## src/rtl/matrix_display_reader_if.sv

```systemverilog
// Bus bundle between matrix_display_reader and its neighbours: storage read port,
// matrix printer handshake and UART TX byte path.
interface matrix_display_reader_if #(
   parameter int unsigned FLAT_W = 200
) ();
   // Storage read port
   logic              read_en;
   logic [2:0]        rd_row;
   logic [2:0]        rd_col;
   logic [1:0]        rd_mat_index;
   logic [FLAT_W-1:0] rd_data_flow;
   logic              rd_ready;
   logic              err_rd;

   // Matrix printer
   logic              prt_start;
   logic [FLAT_W-1:0] prt_flat;
   logic [2:0]        prt_m;
   logic [2:0]        prt_n;
   logic              prt_done;

   // UART TX
   logic              tx_start;
   logic [7:0]        tx_data;
   logic              tx_busy;

   modport master (
      output read_en, rd_row, rd_col, rd_mat_index,
      input  rd_data_flow, rd_ready, err_rd,
      output prt_start, prt_flat, prt_m, prt_n,
      input  prt_done,
      output tx_start, tx_data,
      input  tx_busy
   );

   modport slave (
      input  read_en, rd_row, rd_col, rd_mat_index,
      output rd_data_flow, rd_ready, err_rd,
      input  prt_start, prt_flat, prt_m, prt_n,
      output prt_done,
      input  tx_start, tx_data,
      output tx_busy
   );
endinterface

```

## src/rtl/matrix_display_reader.sv

```systemverilog
// Walks all storage slots of one requested dimension and hands each stored matrix to the printer.
// Define MATRIX_HEADER_EN to emit a "#k\r\n" index line on UART TX before each printed matrix.
module matrix_display_reader #(
   parameter int unsigned MAXNUM     = 2,
   parameter int unsigned FLAT_W     = 200,
   parameter int unsigned RD_TIMEOUT = 16
) (
   input  logic                      clk,
   input  logic                      rst_n,
   input  logic                      start_i,
   input  logic                      abort_i,
   input  logic [2:0]                req_m_i,
   input  logic [2:0]                req_n_i,
   matrix_display_reader_if.master   bus,
   output logic                      busy_o,
   output logic                      done_o,
   output logic                      none_found_o,
   output logic [3:0]                found_cnt_o
);

   localparam int unsigned TmoW = $clog2(RD_TIMEOUT + 1);

   typedef enum logic [2:0] {
      StIdle,
      StReq,
      StWaitRd,
      StHdr,
      StPrtStart,
      StPrtWait,
      StNext,
      StFinish
   } state_e;

   state_e            state_q, state_d;
   logic [3:0]        idx_q, idx_d;
   logic [3:0]        found_q, found_d;
   logic [2:0]        m_q, m_d;
   logic [2:0]        n_q, n_d;
   logic [FLAT_W-1:0] flat_q, flat_d;
   logic [TmoW-1:0]   tmo_q, tmo_d;
   logic              bad_dim_q, bad_dim_d;
   logic              dim_ok;
   logic              none_fin;

`ifdef MATRIX_HEADER_EN
   logic [2:0]        hb_q, hb_d;
   logic              guard_q, guard_d;
   logic [7:0]        hdr_byte;

   always_comb begin
      hdr_byte = 8'h00;
      unique case (hb_q[1:0])
         2'd0:    hdr_byte = 8'h23;
         2'd1:    hdr_byte = 8'h31 + 8'(idx_q);
         2'd2:    hdr_byte = 8'h0D;
         default: hdr_byte = 8'h0A;
      endcase
   end
`else
   logic              unused_tx_busy;
   assign unused_tx_busy = bus.tx_busy;
`endif

   assign dim_ok = (req_m_i >= 3'd1) && (req_m_i <= 3'd5) &&
                   (req_n_i >= 3'd1) && (req_n_i <= 3'd5);

   always_comb begin
      state_d       = state_q;
      idx_d         = idx_q;
      found_d       = found_q;
      m_d           = m_q;
      n_d           = n_q;
      flat_d        = flat_q;
      tmo_d         = tmo_q;
      bad_dim_d     = 1'b0;
      bus.read_en   = 1'b0;
      bus.prt_start = 1'b0;
      bus.tx_start  = 1'b0;
      bus.tx_data   = 8'h00;
      done_o        = 1'b0;
      none_fin      = 1'b0;
`ifdef MATRIX_HEADER_EN
      hb_d          = hb_q;
      guard_d       = guard_q;
`endif
      // Abort wins over every state action, so no strobe leaks out in the abort cycle.
      if ((state_q != StIdle) && abort_i) begin
         state_d = StIdle;
      end else begin
         unique case (state_q)
            StIdle: begin
               if (start_i) begin
                  if (dim_ok) begin
                     m_d     = req_m_i;
                     n_d     = req_n_i;
                     idx_d   = 4'd0;
                     found_d = 4'd0;
                     state_d = StReq;
                  end else begin
                     bad_dim_d = 1'b1;
                  end
               end
            end
            StReq: begin
               bus.read_en = 1'b1;
               tmo_d       = '0;
               state_d     = StWaitRd;
            end
            StWaitRd: begin
               if (bus.err_rd) begin
                  state_d = StNext;
               end else if (bus.rd_ready) begin
                  flat_d  = bus.rd_data_flow;
`ifdef MATRIX_HEADER_EN
                  hb_d    = 3'd0;
                  guard_d = 1'b0;
                  state_d = StHdr;
`else
                  state_d = StPrtStart;
`endif
               end else if (tmo_q == TmoW'(RD_TIMEOUT - 1)) begin
                  state_d = StNext;
               end else begin
                  tmo_d = tmo_q + 1'b1;
               end
            end
`ifdef MATRIX_HEADER_EN
            StHdr: begin
               // One guard cycle after each strobe so a stale tx_busy=0 is never trusted.
               if (guard_q) begin
                  guard_d = 1'b0;
                  if (hb_q == 3'd4) begin
                     state_d = StPrtStart;
                  end
               end else if (!bus.tx_busy) begin
                  bus.tx_start = 1'b1;
                  bus.tx_data  = hdr_byte;
                  hb_d         = hb_q + 3'd1;
                  guard_d      = 1'b1;
               end
            end
`endif
            StPrtStart: begin
               bus.prt_start = 1'b1;
               state_d       = StPrtWait;
            end
            StPrtWait: begin
               if (bus.prt_done) begin
                  found_d = found_q + 4'd1;
                  state_d = StNext;
               end
            end
            StNext: begin
               if (idx_q == 4'(MAXNUM - 1)) begin
                  state_d = StFinish;
               end else begin
                  idx_d   = idx_q + 4'd1;
                  state_d = StReq;
               end
            end
            StFinish: begin
               done_o   = (found_q != 4'd0);
               none_fin = (found_q == 4'd0);
               state_d  = StIdle;
            end
            default: state_d = StIdle;
         endcase
      end
   end

   always_ff @(posedge clk or negedge rst_n) begin
      if (!rst_n) begin
         state_q   <= StIdle;
         idx_q     <= 4'd0;
         found_q   <= 4'd0;
         m_q       <= 3'd0;
         n_q       <= 3'd0;
         flat_q    <= '0;
         tmo_q     <= '0;
         bad_dim_q <= 1'b0;
`ifdef MATRIX_HEADER_EN
         hb_q      <= 3'd0;
         guard_q   <= 1'b0;
`endif
      end else begin
         state_q   <= state_d;
         idx_q     <= idx_d;
         found_q   <= found_d;
         m_q       <= m_d;
         n_q       <= n_d;
         flat_q    <= flat_d;
         tmo_q     <= tmo_d;
         bad_dim_q <= bad_dim_d;
`ifdef MATRIX_HEADER_EN
         hb_q      <= hb_d;
         guard_q   <= guard_d;
`endif
      end
   end

   assign bus.rd_row       = m_q;
   assign bus.rd_col       = n_q;
   assign bus.rd_mat_index = idx_q[1:0];
   assign bus.prt_flat     = flat_q;
   assign bus.prt_m        = m_q;
   assign bus.prt_n        = n_q;
   assign busy_o           = (state_q != StIdle) && (state_q != StFinish);
   assign none_found_o     = none_fin | bad_dim_q;
   assign found_cnt_o      = found_q;

endmodule

```

## src/flat_wrapper.sv

```systemverilog
// flat-port wrapper written by rule: the top's interface ports become plain ports
module matrix_display_reader_flat 
#(
   parameter int unsigned MAXNUM     = 2,
   parameter int unsigned FLAT_W     = 200,
   parameter int unsigned RD_TIMEOUT = 16
)
  (clk, rst_n, start_i, abort_i, req_m_i, req_n_i, busy_o, done_o, none_found_o, found_cnt_o, bus_read_en, bus_rd_row, bus_rd_col, bus_rd_mat_index, bus_rd_data_flow, bus_rd_ready, bus_err_rd, bus_prt_start, bus_prt_flat, bus_prt_m, bus_prt_n, bus_prt_done, bus_tx_start, bus_tx_data, bus_tx_busy);
  matrix_display_reader_if #(.FLAT_W(FLAT_W)) bus_i ();
  input  logic clk;
  input  logic rst_n;
  input  logic start_i;
  input  logic abort_i;
  input  logic [2:0] req_m_i;
  input  logic [2:0] req_n_i;
  output logic busy_o;
  output logic done_o;
  output logic none_found_o;
  output logic [3:0] found_cnt_o;
  output wire logic [$bits(bus_i.read_en)-1:0] bus_read_en;
  output wire logic [$bits(bus_i.rd_row)-1:0] bus_rd_row;
  output wire logic [$bits(bus_i.rd_col)-1:0] bus_rd_col;
  output wire logic [$bits(bus_i.rd_mat_index)-1:0] bus_rd_mat_index;
  input wire logic [$bits(bus_i.rd_data_flow)-1:0] bus_rd_data_flow;
  input wire logic [$bits(bus_i.rd_ready)-1:0] bus_rd_ready;
  input wire logic [$bits(bus_i.err_rd)-1:0] bus_err_rd;
  output wire logic [$bits(bus_i.prt_start)-1:0] bus_prt_start;
  output wire logic [$bits(bus_i.prt_flat)-1:0] bus_prt_flat;
  output wire logic [$bits(bus_i.prt_m)-1:0] bus_prt_m;
  output wire logic [$bits(bus_i.prt_n)-1:0] bus_prt_n;
  input wire logic [$bits(bus_i.prt_done)-1:0] bus_prt_done;
  output wire logic [$bits(bus_i.tx_start)-1:0] bus_tx_start;
  output wire logic [$bits(bus_i.tx_data)-1:0] bus_tx_data;
  input wire logic [$bits(bus_i.tx_busy)-1:0] bus_tx_busy;
  assign bus_read_en = bus_i.read_en;
  assign bus_rd_row = bus_i.rd_row;
  assign bus_rd_col = bus_i.rd_col;
  assign bus_rd_mat_index = bus_i.rd_mat_index;
  assign bus_i.rd_data_flow = bus_rd_data_flow;
  assign bus_i.rd_ready = bus_rd_ready;
  assign bus_i.err_rd = bus_err_rd;
  assign bus_prt_start = bus_i.prt_start;
  assign bus_prt_flat = bus_i.prt_flat;
  assign bus_prt_m = bus_i.prt_m;
  assign bus_prt_n = bus_i.prt_n;
  assign bus_i.prt_done = bus_prt_done;
  assign bus_tx_start = bus_i.tx_start;
  assign bus_tx_data = bus_i.tx_data;
  assign bus_i.tx_busy = bus_tx_busy;
  matrix_display_reader #(.MAXNUM(MAXNUM), .FLAT_W(FLAT_W), .RD_TIMEOUT(RD_TIMEOUT)) u_core (.clk(clk), .rst_n(rst_n), .start_i(start_i), .abort_i(abort_i), .req_m_i(req_m_i), .req_n_i(req_n_i), .bus(bus_i), .busy_o(busy_o), .done_o(done_o), .none_found_o(none_found_o), .found_cnt_o(found_cnt_o));
endmodule
```

## config.mk

```make
export PLATFORM = ihp-sg13g2
export DESIGN_NAME = matrix_display_reader_flat
export DESIGN_NICKNAME = d
export VERILOG_FILES = /design/src/rtl/matrix_display_reader_if.sv /design/src/rtl/matrix_display_reader.sv /design/src/flat_wrapper.sv
export SDC_FILE = /design/constraint.sdc
export NUM_CORES = 1
export LEC_CHECK = 0
export BUFFER_PORTS_ARGS = -buffer_cell sg13g2_buf_4
export CAP_MARGIN = 20
export CORE_MARGIN = 35
export CORE_UTILIZATION = 40
export CTS_BUF_LIST = sg13g2_buf_8
export DETAILED_ROUTE_END_ITERATION = 10
export PLACE_DENSITY_LB_ADDON = 0.12
export SLEW_MARGIN = 20
export SYNTH_ARGS = -nofsm -noshare
export SYNTH_HDL_FRONTEND = slang
export SYNTH_SLANG_ARGS = --single-unit
```

## constraint.sdc

```tcl
create_clock -name clk -period 1.2 [get_ports clk]
set_input_delay 0.06 -clock clk [delete_from_list [all_inputs] [get_ports clk]]
set_output_delay 0.06 -clock clk [all_outputs]
set_load 0.02 [all_outputs]
```

# --- After elaboration in Yosys (flattened, before gate mapping) ---
# Cells that the tools add are included.
op_classes:
  shift: 0
  n_div: 0
  mul: 0
  muxes: 31
  bitwise_logic: 3
  order_cmp: 4
  reduce_logical: 18
  addsub: 3
  n_eq_ne: 20
op_table:
  columns: ["op", "n"]
  rows:
  - ["$mux W3", 8]
  - ["$pmux W3 S6", 1]
  - ["$mux W4", 4]
  - ["$pmux W4 S2", 2]
  - ["$mux W5", 3]
  - ["$reduce_and A5 Y1", 3]
  - ["$eq A3 B3 Y1 const B", 4]
  - ["$mux W1", 12]
  - ["$ne A2 B2 Y1 const B", 6]
  - ["$reduce_and A4 Y1", 3]
  - ["$pmux W5 S2", 1]
  - ["$add A4 B1 Y4 const B", 2]
  - ["$ge A3 B1 Y1 const B", 2]
  - ["$le A3 B3 Y1 const B", 2]
  - ["$ne A3 B2 Y1 const B", 2]
  - ["$reduce_bool A2 Y1", 3]
  - ["$add A5 B1 Y5 const B", 1]
  - ["$eq A5 B4 Y1 const B", 1]
  - ["$logic_and A1 B1 Y1", 5]
  - ["$ne A5 B3 Y1 const B", 1]
  - ["$eq A4 B1 Y1 const B", 1]
  - ["$logic_not A4 Y1", 1]
  - ["$reduce_bool A4 Y1", 1]
  - ["$eq A3 B1 Y1 const B", 1]
  - ["other kinds (8)", 9]
word_totals:
  elab_cells: 87
  latchBits: 0
  register_bits: 223
  out_inout_bits: 232
  in_bits: 214
  romBits: 0
  mem_bits_rw: 0
  mem_count: 0

# --- Longest topological paths before layout ---
# Gate-level depths: netlist of the first run.
depth:
  ltp_word: 8
  depth_mapped: 7
  ltp_nobuf: 4

# --- Worst setup path before layout of the first run ---
# No wires, ideal clock.
synth_timing:
  path_type: "register to register"
  from: "register u_core.state_q[0]"
  to: "register u_core.flat_q[0] (netlist: u_core.bus.prt_flat[0])"
  setup_ps: 122
  synth_period_minus_slack_ps: 1131
  arrival_time_ps: 1009
  n_path_buf: 4
  required_time_ps: 1078
  setup_slack_ps: 69
  path_stages_with_launch: 8
  path_cell_list: "dfrbpq_1 > buf_2 > nand2b_1 > buf_2 > nor4_2 > buf_4 > buf_8 > mux2_1"
synth_between:
  elab_chain_cells: 4
  word_cells_on_any_way: 5
  classes_between: "1 x eq/ne; 1 x bitwise; 3 x reduce/logical"
synth_rtl:
  columns: ["element", "line_no", "rtl"]
  rows:
  - ["start: declaration", "matrix_display_reader.sv:34", "state_e state_q, state_d;"]
  - ["start signal: assignment", "matrix_display_reader.sv:173", "state_q <= StIdle;"]
  - ["start signal: assignment", "matrix_display_reader.sv:186", "state_q <= state_d;"]
  - ["$reduce_bool A3 Y1", "matrix_display_reader.sv:87", "if ((state_q != StIdle) && abort_i) begin"]
  - ["$logic_and A1 B1 Y1", "matrix_display_reader.sv:87", null]
  - ["$not A1 Y1 (no line)", null, null]
  - ["$reduce_and A4 Y1 (no line) *", null, null]
  - ["end signal: assignment", "matrix_display_reader.sv:191", "flat_q <= flat_d;"]
  - ["end: declaration", "matrix_display_reader.sv:39", "logic [FLAT_W-1:0] flat_q, flat_d;"]
# Every way passes the cells marked *; elsewhere a longest branch is shown, timed or not.
# A chain may end at the register's enable or synchronous reset.

# --- Final worst setup path of the first run ---
layout_timing:
  from: "register u_core.state_q[0]"
  to: "register u_core.flat_q[146] (netlist: u_core.bus.prt_flat[146])"
# The elaborated chain is that of the path after synthesis.

==> flow_summary.json, run 1 <==
{
  "outcome": "complete, no violations",
  "ratio_of_cells_with_drive_above_1_in_the_final_layout": 0.3969,
  "hold-path-cell-count": 3,
  "hold_path_end": "u_core.state_q[1]",
  "finalCritPeriodShare": 0.9652,
  "fin_worst_hold_slack_ns": 0.03140,
  "pin_count": 446,
  "post-dp-hpwl_mm": 42.15,
  "cells_after_synthesis": 613,
  "number_of_antenna_cells_inserted": 0,
  "regToRegStartpoint": "u_core.state_q[0]",
  "detail_route.wl_per_cell_um": 39.72,
  "finish.net_count": 1583,
  "timing.reg2reg.setup_slack_ns": 0.04,
  "portBuffers": 435,
  "post-route-util": 0.6920,
  "critical_path.endpoint_type": "flop",
  "rows": 53,
  "post_route_wl_mm": 54.33,
  "clock-root-buffer": "buf_8",
  "initial_utilization": 0.4078,
  "postSynth.topFlopCell": "dfrbpq_1",
  "worst-endpoint-arrival_ns": 1.31,
  "critical_path.startpoint_type": "flop",
  "ys_seq_area_frac": 0.6571,
  "floorplan.die.width_um": 273.9,
  "final_report_max_slew_violation_count": 0,
  "dr_wl_metal3_mm": 25.67,
  "final.setup_skew_ns": 0.01177,
  "gr-total-overflow": 0,
  "timing.final.ws_setup_ns": 0.04181,
  "worst_ir_drop_vdd_v": 0.02200,
  "design_area_um2": 28210,
  "dieArea_um2": 75000,
  "netlist_area_before_placement_um2": 16630,
  "clk_path_buf_depth": 3,
  "number_of_max_fanout_violations_in_the_final_report": 0,
  "vias": 7485,
  "detailedPlace.worstSlack_ns": -0.03127,
  "cpMaxStageDelayCell": "nor4_2",
  "cts_tree": "built",
  "grt_setup_unrepaired": "true",
  "dr_drc_count": 0,
  "worstPathCellList": "nand2b_2 -> nor4_2 -> buf_2 -> buf_8 -> buf_16 -> buf_1 -> mux2_1",
  "metal4_wirelength_um": 556,
  "detail_route.first_pass.iterations": 4,
  "die_y_um": 273.9,
  "min_from": "abort_i",
  "ant_nets": 0,
  "setup_viols_final": 0,
  "setup_tns_ns": 0,
  "tap_cells": 0,
  "power.static_leakage_uw": 1.133,
  "netlist.top_cell.by_area": "dfrbpq_1",
  "metal2Wirelength_mm": 28.10,
  "grt_max_degree": 9,
  "achievable-frequency_mhz": 863.4,
  "clock_latency_ns": 0.27,
  "power_density_nw_per_um2": 1112,
  "timing.max_slew.rel_slack": 0.9006,
  "reg2reg_path_depth": 7,
  "avgSynthCellArea_um2": 27.12,
  "r2r-end": "u_core.bus.prt_flat[146]",
  "multi_input_gate_area_um2": 4966,
  "detail_route.iter0.violations": 365,
  "final.fill_count": 1608,
  "yosys.cell_types.count": 28,
  "clk_pin_slew_ns": 0.03,
  "crit_type": "reg2reg",
  "core_area_um2": 40770,
  "worst-slew-pin-transition_ns": 0.2492,
  "postPlaceCellArea_um2": 23500,
  "cts_num_sinks": 223,
  "global_route.usage.total": 0.09189,
  "first_global_vias": 8271,
  "synth_top_area_frac": 0.6571,
  "cts_inserted_buffers": 33,
  "area.growth.synth_to_final_pct": 69.70,
  "top_layer": "Metal4",
  "drv_cap": 0,
  "top_cells_by_area_synth": "dfrbpq_1 (66%), mux2_1 (23%), buf_8 (2.8%)",
  "synth.yosys.warnings": 1,
  "number_of_antenna_violations_at_the_first_check_in_global_routing": 0,
  "gpl.final_weighted_congestion": 0.6276,
  "slowest_delay_ns": 0.19,
  "timing.final.crit_period_ns": 1.158,
  "hp_class": "in2reg",
  "timing.critical_path.required_ns": 1.35,
  "area.sequential_um2": 10930,
  "worst-path-max-fanout": 7,
  "global_route_wire_length_before_repair_mm": 75.35,
  "via_per_inst": 5.471,
  "synth-seq-cells": 223,
  "finalHoldViolations": 0,
  "htree_num_levels": 2
}
layout by cell type, fill, tap and decap left out, types with 3 or more instances in the layout:
cell / count
buf_4: 446
dfrbpq_1: 221
dlygate4sd3_1: 208
mux2_1: 207
buf_1: 57
buf_8: 53
buf_2: 24
o21ai_1: 18
a21oi_1: 12
nand2_1: 11
nor2_1: 10
buf_16: 10
inv_1: 9
nand2b_1: 9
nor2b_1: 9
tielo: 9
a22oi_1: 7
nand4_1: 5
nand3_1: 5
and2_1: 4
or2_1: 4
or3_1: 3
and3_1: 3
nor3_1: 3
nand3b_1: 3
nor4_1: 3
a21o_1: 3
worst max-delay path, delay by kind of cell, from the launching register on:
| kind | cells | cell delay (ns) |
|---|---|---|
| muxes | 1 | 0.17 |
| buffers and inverters | 4 | 0.40 |
| and+or+nand+nor | 2 | 0.30 |
| DFF | 1 | 0.17 |
sequential cells by signal, summed over array words and instances, names as in the netlist:
| name | cells |
|---|---|
| u_core.bus.prt_flat | 200 |
| u_core.tmo_q | 5 |
| u_core.found_cnt_o | 4 |
| u_core.idx_q | 4 |
| u_core.bus.prt_m | 3 |
| u_core.bus.prt_n | 3 |
| u_core.state_q | 3 |
| u_core.bad_dim_q | 1 |
where the power goes:
part	internal, µW	total [µW]	switching (µW)
Sequential	15000	16400	1380
Combinational	6100	11200	5070
Clock	2030	3790	1760
synth_stat cells, types with 4 or more instances:
library cell	n
nand2b_1	11
nand3_1	5
inv_1	8
and2_1	4
mux2_1	207
a21oi_1	13
buf_1	24
buf_8	20
buf_2	6
a22oi_1	7
or2_1	4
nor4_1	4
nand2_1	11
nor2b_1	10
nor2_1	10
o21ai_1	18
dfrbpq_1	223
nand4_1	5
nor3_1	5
layout make-up:
class	count	area share
Sequential cell	223	0.3873
Timing Repair Buffer	765	0.4050
Inverter	8	0.001543
Multi-Input combinational cell	329	0.1760
Clock inverter	1	0.0001929
Clock buffer	33	0.02759
Tie cell	9	0.002315
worst max path at each step:
stage / startpoint / to / slack [ns]
CTS: u_core.state_q[0] / u_core.bus.prt_flat[129] / 0.004
global route: u_core.state_q[1] / none_found_o / -0.03
global placement: u_core.state_q[0] / u_core.bus.prt_flat[73] / -0.02
finish: u_core.state_q[0] / u_core.bus.prt_flat[146] / 0.04
floorplan: u_core.state_q[0] / u_core.bus.prt_flat[0] / 0.07
detailed placement: u_core.state_q[0] / u_core.bus.prt_flat[74] / -0.03
layer usage:
metal,vias up,GRT usage
Metal2,3581,0.2146
Metal3,66,0.1571
Metal5,-,0
Metal1,3838,-
Metal4,0,0.001289
kinds of logic (layout without fill, tap and decap cells):
| logic type | after synthesis | count (layout) | synth area share |
|---|---|---|---|
| AOI/OAI and AO/OA | 42 | 42 | 0.02465 |
| buffers and inverters | 60 | 807 | 0.04649 |
| DFF | 223 | 223 | 0.6571 |
| muxes | 207 | 207 | 0.2259 |
| other | 1 | 9 | 0.0004365 |
| and+or+nand+nor | 80 | 80 | 0.04540 |
repair_timing:
| item | 4_1_cts | 5_1_grt |
|---|---|---|
| pin swaps | 0 | 3 |
| endpoints found under the setup margin | 85 | 109 |
| endpoints found under the hold margin | 206 | 2 |
| setup buffers | 1 | 11 |
| gates resized for setup | 12 | 43 |
| hold buffers | 206 | 2 |
through the flow:
| stage | total power, µW | instances |
|---|---|---|
| finish | 31370 | 1368 |
| floorplan | 19370 | 621 |
| global placement | 26850 | 1114 |
| global route | 32550 | 1368 |
| CTS | 31270 | 1355 |
| detailed placement | 26940 | 1114 |
Note: power is estimated with default switching activity, not from simulation.
==> inputs of run 2 (changes only) <==
--- a/config.mk
+++ b/config.mk
@@ -8,7 +8,7 @@
 export BUFFER_PORTS_ARGS = -buffer_cell sg13g2_buf_4
 export CAP_MARGIN = 20
 export CORE_MARGIN = 35
-export CORE_UTILIZATION = 40
+export CORE_UTILIZATION = 44
 export CTS_BUF_LIST = sg13g2_buf_8
 export DETAILED_ROUTE_END_ITERATION = 10
 export PLACE_DENSITY_LB_ADDON = 0.12
==> run 2 against run 1 <==
  * Sequential cell count is the same
  * Sequential power about the same
  * Non-clock buffer count decreased by 6
  * Clock power is essentially flat
  * Die area is 6.8% lower
  * Fmax rose by 0.52%
  * Final area fell by 0.48%
  * Clock-buffer cell count is the same
  * Combinational power about the same
  * Wire length is 7.2% higher
  * Power is 0.71% higher
  * Register-to-register slack hardly changed
  * Critical endpoint is now u_core.bus.prt_flat[128]
==> flow_summary.json, run 2 (synthesized netlist as in run 1, its figures left out) <==
{
  "outcome": "complete, no violations",
  "grt_max_degree": 9,
  "initial_utilization": 0.4536,
  "portBuffers": 435,
  "fin_worst_hold_slack_ns": 0.06420,
  "finalCritPeriodShare": 0.9602,
  "gr-total-overflow": 0,
  "cts_inserted_buffers": 33,
  "critical_path.startpoint_type": "flop",
  "htree_num_levels": 2,
  "via_per_inst": 5.699,
  "p_sw_uw": 8458,
  "worst-endpoint-arrival_ns": 1.30,
  "clock_latency_ns": 0.27,
  "critical_path_depth": 8,
  "largest_register_ff_count": 200,
  "detailedPlace.worstSlack_ns": -0.2265,
  "combPwrFrac": 0.356,
  "grt_setup_unrepaired": "true",
  "cts_tree": "built",
  "core_area_um2": 36650,
  "vias": 7762,
  "timing.critical_path.required_ns": 1.35,
  "worst_ir_drop_vdd_v": 0.02035,
  "global_route_wire_length_before_repair_mm": 78.11,
  "mostFrequentLayoutCell": "buf_4",
  "area.sequential_um2": 10930,
  "reg2reg_path_depth": 8,
  "total_power_uw": 31590,
  "regToRegStartpoint": "u_core.state_q[2]",
  "post-dp-hpwl_mm": 42.62,
  "detail_route.iter0.violations": 394,
  "cpMaxStageDelayCell": "dfrbpq_2",
  "achievable-frequency_mhz": 867.9,
  "final.fill_count": 1224,
  "r2r-end": "u_core.bus.prt_flat[128]",
  "power.static_leakage_uw": 0.9009,
  "clk_pin_slew_ns": 0.03,
  "timing.final.ws_setup_ns": 0.04781,
  "floorplan.die.width_um": 264.4,
  "timing.final.crit_period_ns": 1.152,
  "number_of_antenna_violations_at_the_first_check_in_global_routing": 0,
  "multi_input_gate_area_um2": 4939,
  "clk_path_buf_depth": 3,
  "number_of_max_fanout_violations_in_the_final_report": 0,
  "finish.net_count": 1577,
  "critical_path.most_common_cell": "buf_16",
  "gpl.final_weighted_congestion": 0.6425,
  "layout_common_cells": "buf_4 (437), dfrbpq_1 (222), mux2_1 (207), dlygate4sd3_1 (207), buf_1 (59)",
  "finalHoldViolations": 0,
  "clock-root-buffer": "buf_8",
  "power.sequential.fraction": 0.523,
  "setup_viols_final": 0,
  "timing.critical_path.to": "u_core.bus.prt_flat[128]",
  "p_int_uw": 23130,
  "pin_count": 446,
  "tap_cells": 0,
  "die_y_um": 264.4,
  "hp_class": "in2reg",
  "first_global_vias": 8351,
  "crit_type": "reg2reg",
  "critical_path.endpoint_type": "flop",
  "worst-slew-pin-transition_ns": 0.2692,
  "dr_drc_count": 0,
  "timing.reg2reg.setup_slack_ns": 0.05,
  "worst_setup_path_startpoint": "u_core.state_q[2]",
  "worstPathCellList": "buf_2 -> nor4_2 -> buf_2 -> buf_8 -> buf_16 -> buf_16 -> buf_16 -> mux2_1",
  "clkPwrFrac": 0.121,
  "number_of_antenna_cells_inserted": 0,
  "dieArea_um2": 69900,
  "global_route.usage.total": 0.1043,
  "timing.max_slew.rel_slack": 0.8926,
  "cts_num_sinks": 223,
  "final_report_max_slew_violation_count": 0,
  "rows": 50,
  "slowest_delay_ns": 0.20,
  "drv_cap": 0,
  "post_route_wl_mm": 58.23,
  "worstPathBufferInverterCount": 6,
  "power_density_nw_per_um2": 1125,
  "worst-path-max-fanout": 8,
  "detail_route.wl_per_cell_um": 42.76,
  "switching_portion_of_total_power": 0.2677,
  "ant_nets": 0,
  "area.growth.synth_to_final_pct": 68.89,
  "crit_path_max_delay_family": "buffers and inverters",
  "detail_route.first_pass.iterations": 4,
  "final.setup_skew_ns": 0.008536,
  "ratio_of_cells_with_drive_above_1_in_the_final_layout": 0.3899
}
[run 2: cell types whose count changed in the layout (fill, tap and decap cells not counted), moves of 2 or more]
cell      before  now
buf_1         57   59
buf_4        446  437
buf_8         53   56
nand2b_1       9   11
nand2b_2       2    0
nor3_1         3    5
nor3_2         2    0
[run 2: repair_timing]
action	4_1_cts	5_1_grt
resized for setup	16	30
endpoints found under the setup margin	100	93
pin swaps	2	1
hold endpoints to repair	207	0
hold buffers	207	0
setup buffers	7	8
[run 2: worst min path at each step]
| stage | start | endpoint | slack, ns | depth (start not counted) |
|---|---|---|---|---|
| floorplan | rst_n | u_core.bad_dim_q | 0.16 | 0 |
| global placement | bus_rd_data_flow[54] | u_core.bus.prt_flat[54] | 0.25 | 2 |
| detailed placement | bus_rd_data_flow[47] | u_core.bus.prt_flat[47] | 0.26 | 2 |
| CTS | bus_prt_done | u_core.state_q[2] | 0.02 | 3 |
| global route | bus_prt_done | u_core.state_q[2] | 0.04 | 3 |
| finish | bus_prt_done | u_core.state_q[2] | 0.06 | 3 |
[run 2: metrics by stage]
step | cells | area (µm²) | TNS [ns] | utilization
CTS | 1354 | 27720 | 0 | 0.7563
global placement | 1105 | 23420 | -0.1432 | 0.6391
global route | 1362 | 28080 | -0.08923 | 0.7661
finish | 1362 | 28080 | 0 | 0.7661
floorplan | 621 | 16680 | 0 | -
detailed placement | 1106 | 23430 | -2.249 | 0.6393
[run 2: area by class of cell]
class / count / share of cell area
inverters: 8 / 0.001551
flip-flops and latches: 223 / 0.3891
clock buffers: 33 / 0.02772
tie cells: 9 / 0.002326
multi-input cells: 329 / 0.1759
repair buffers: 759 / 0.4032
clock inverters: 1 / 0.0001939
[run 2: worst reg2reg max path, delay by kind of cell, from the launching register on]
kind,cells,stage delay (ns)
buffers and inverters,6,0.54
flip-flops,1,0.20
AND/OR/NAND/NOR,1,0.15
multiplexers,1,0.15
[run 2: power by group through the flow]
stage | clock network, µW | registers, µW | logic (µW)
2_1_floorplan | 0 | 17100 | 2310
3_3_place_gp | 0 | 16400 | 10400
3_5_place_dp | 0 | 16500 | 10500
4_1_cts | 3840 | 16400 | 11000
5_1_grt | 4090 | 16800 | 11800
6_report | 3820 | 16500 | 11200
[run 2: routing by layer]
| metal | routed length [µm] | up-vias | global-route usage |
|---|---|---|---|
| Metal1 | - | 3843 | - |
| Metal4 | 839 | 0 | 0.002022 |
| Metal5 | 0 | - | 0 |
| Metal3 | 25440 | 139 | 0.1639 |
| Metal2 | 31950 | 3780 | 0.2613 |
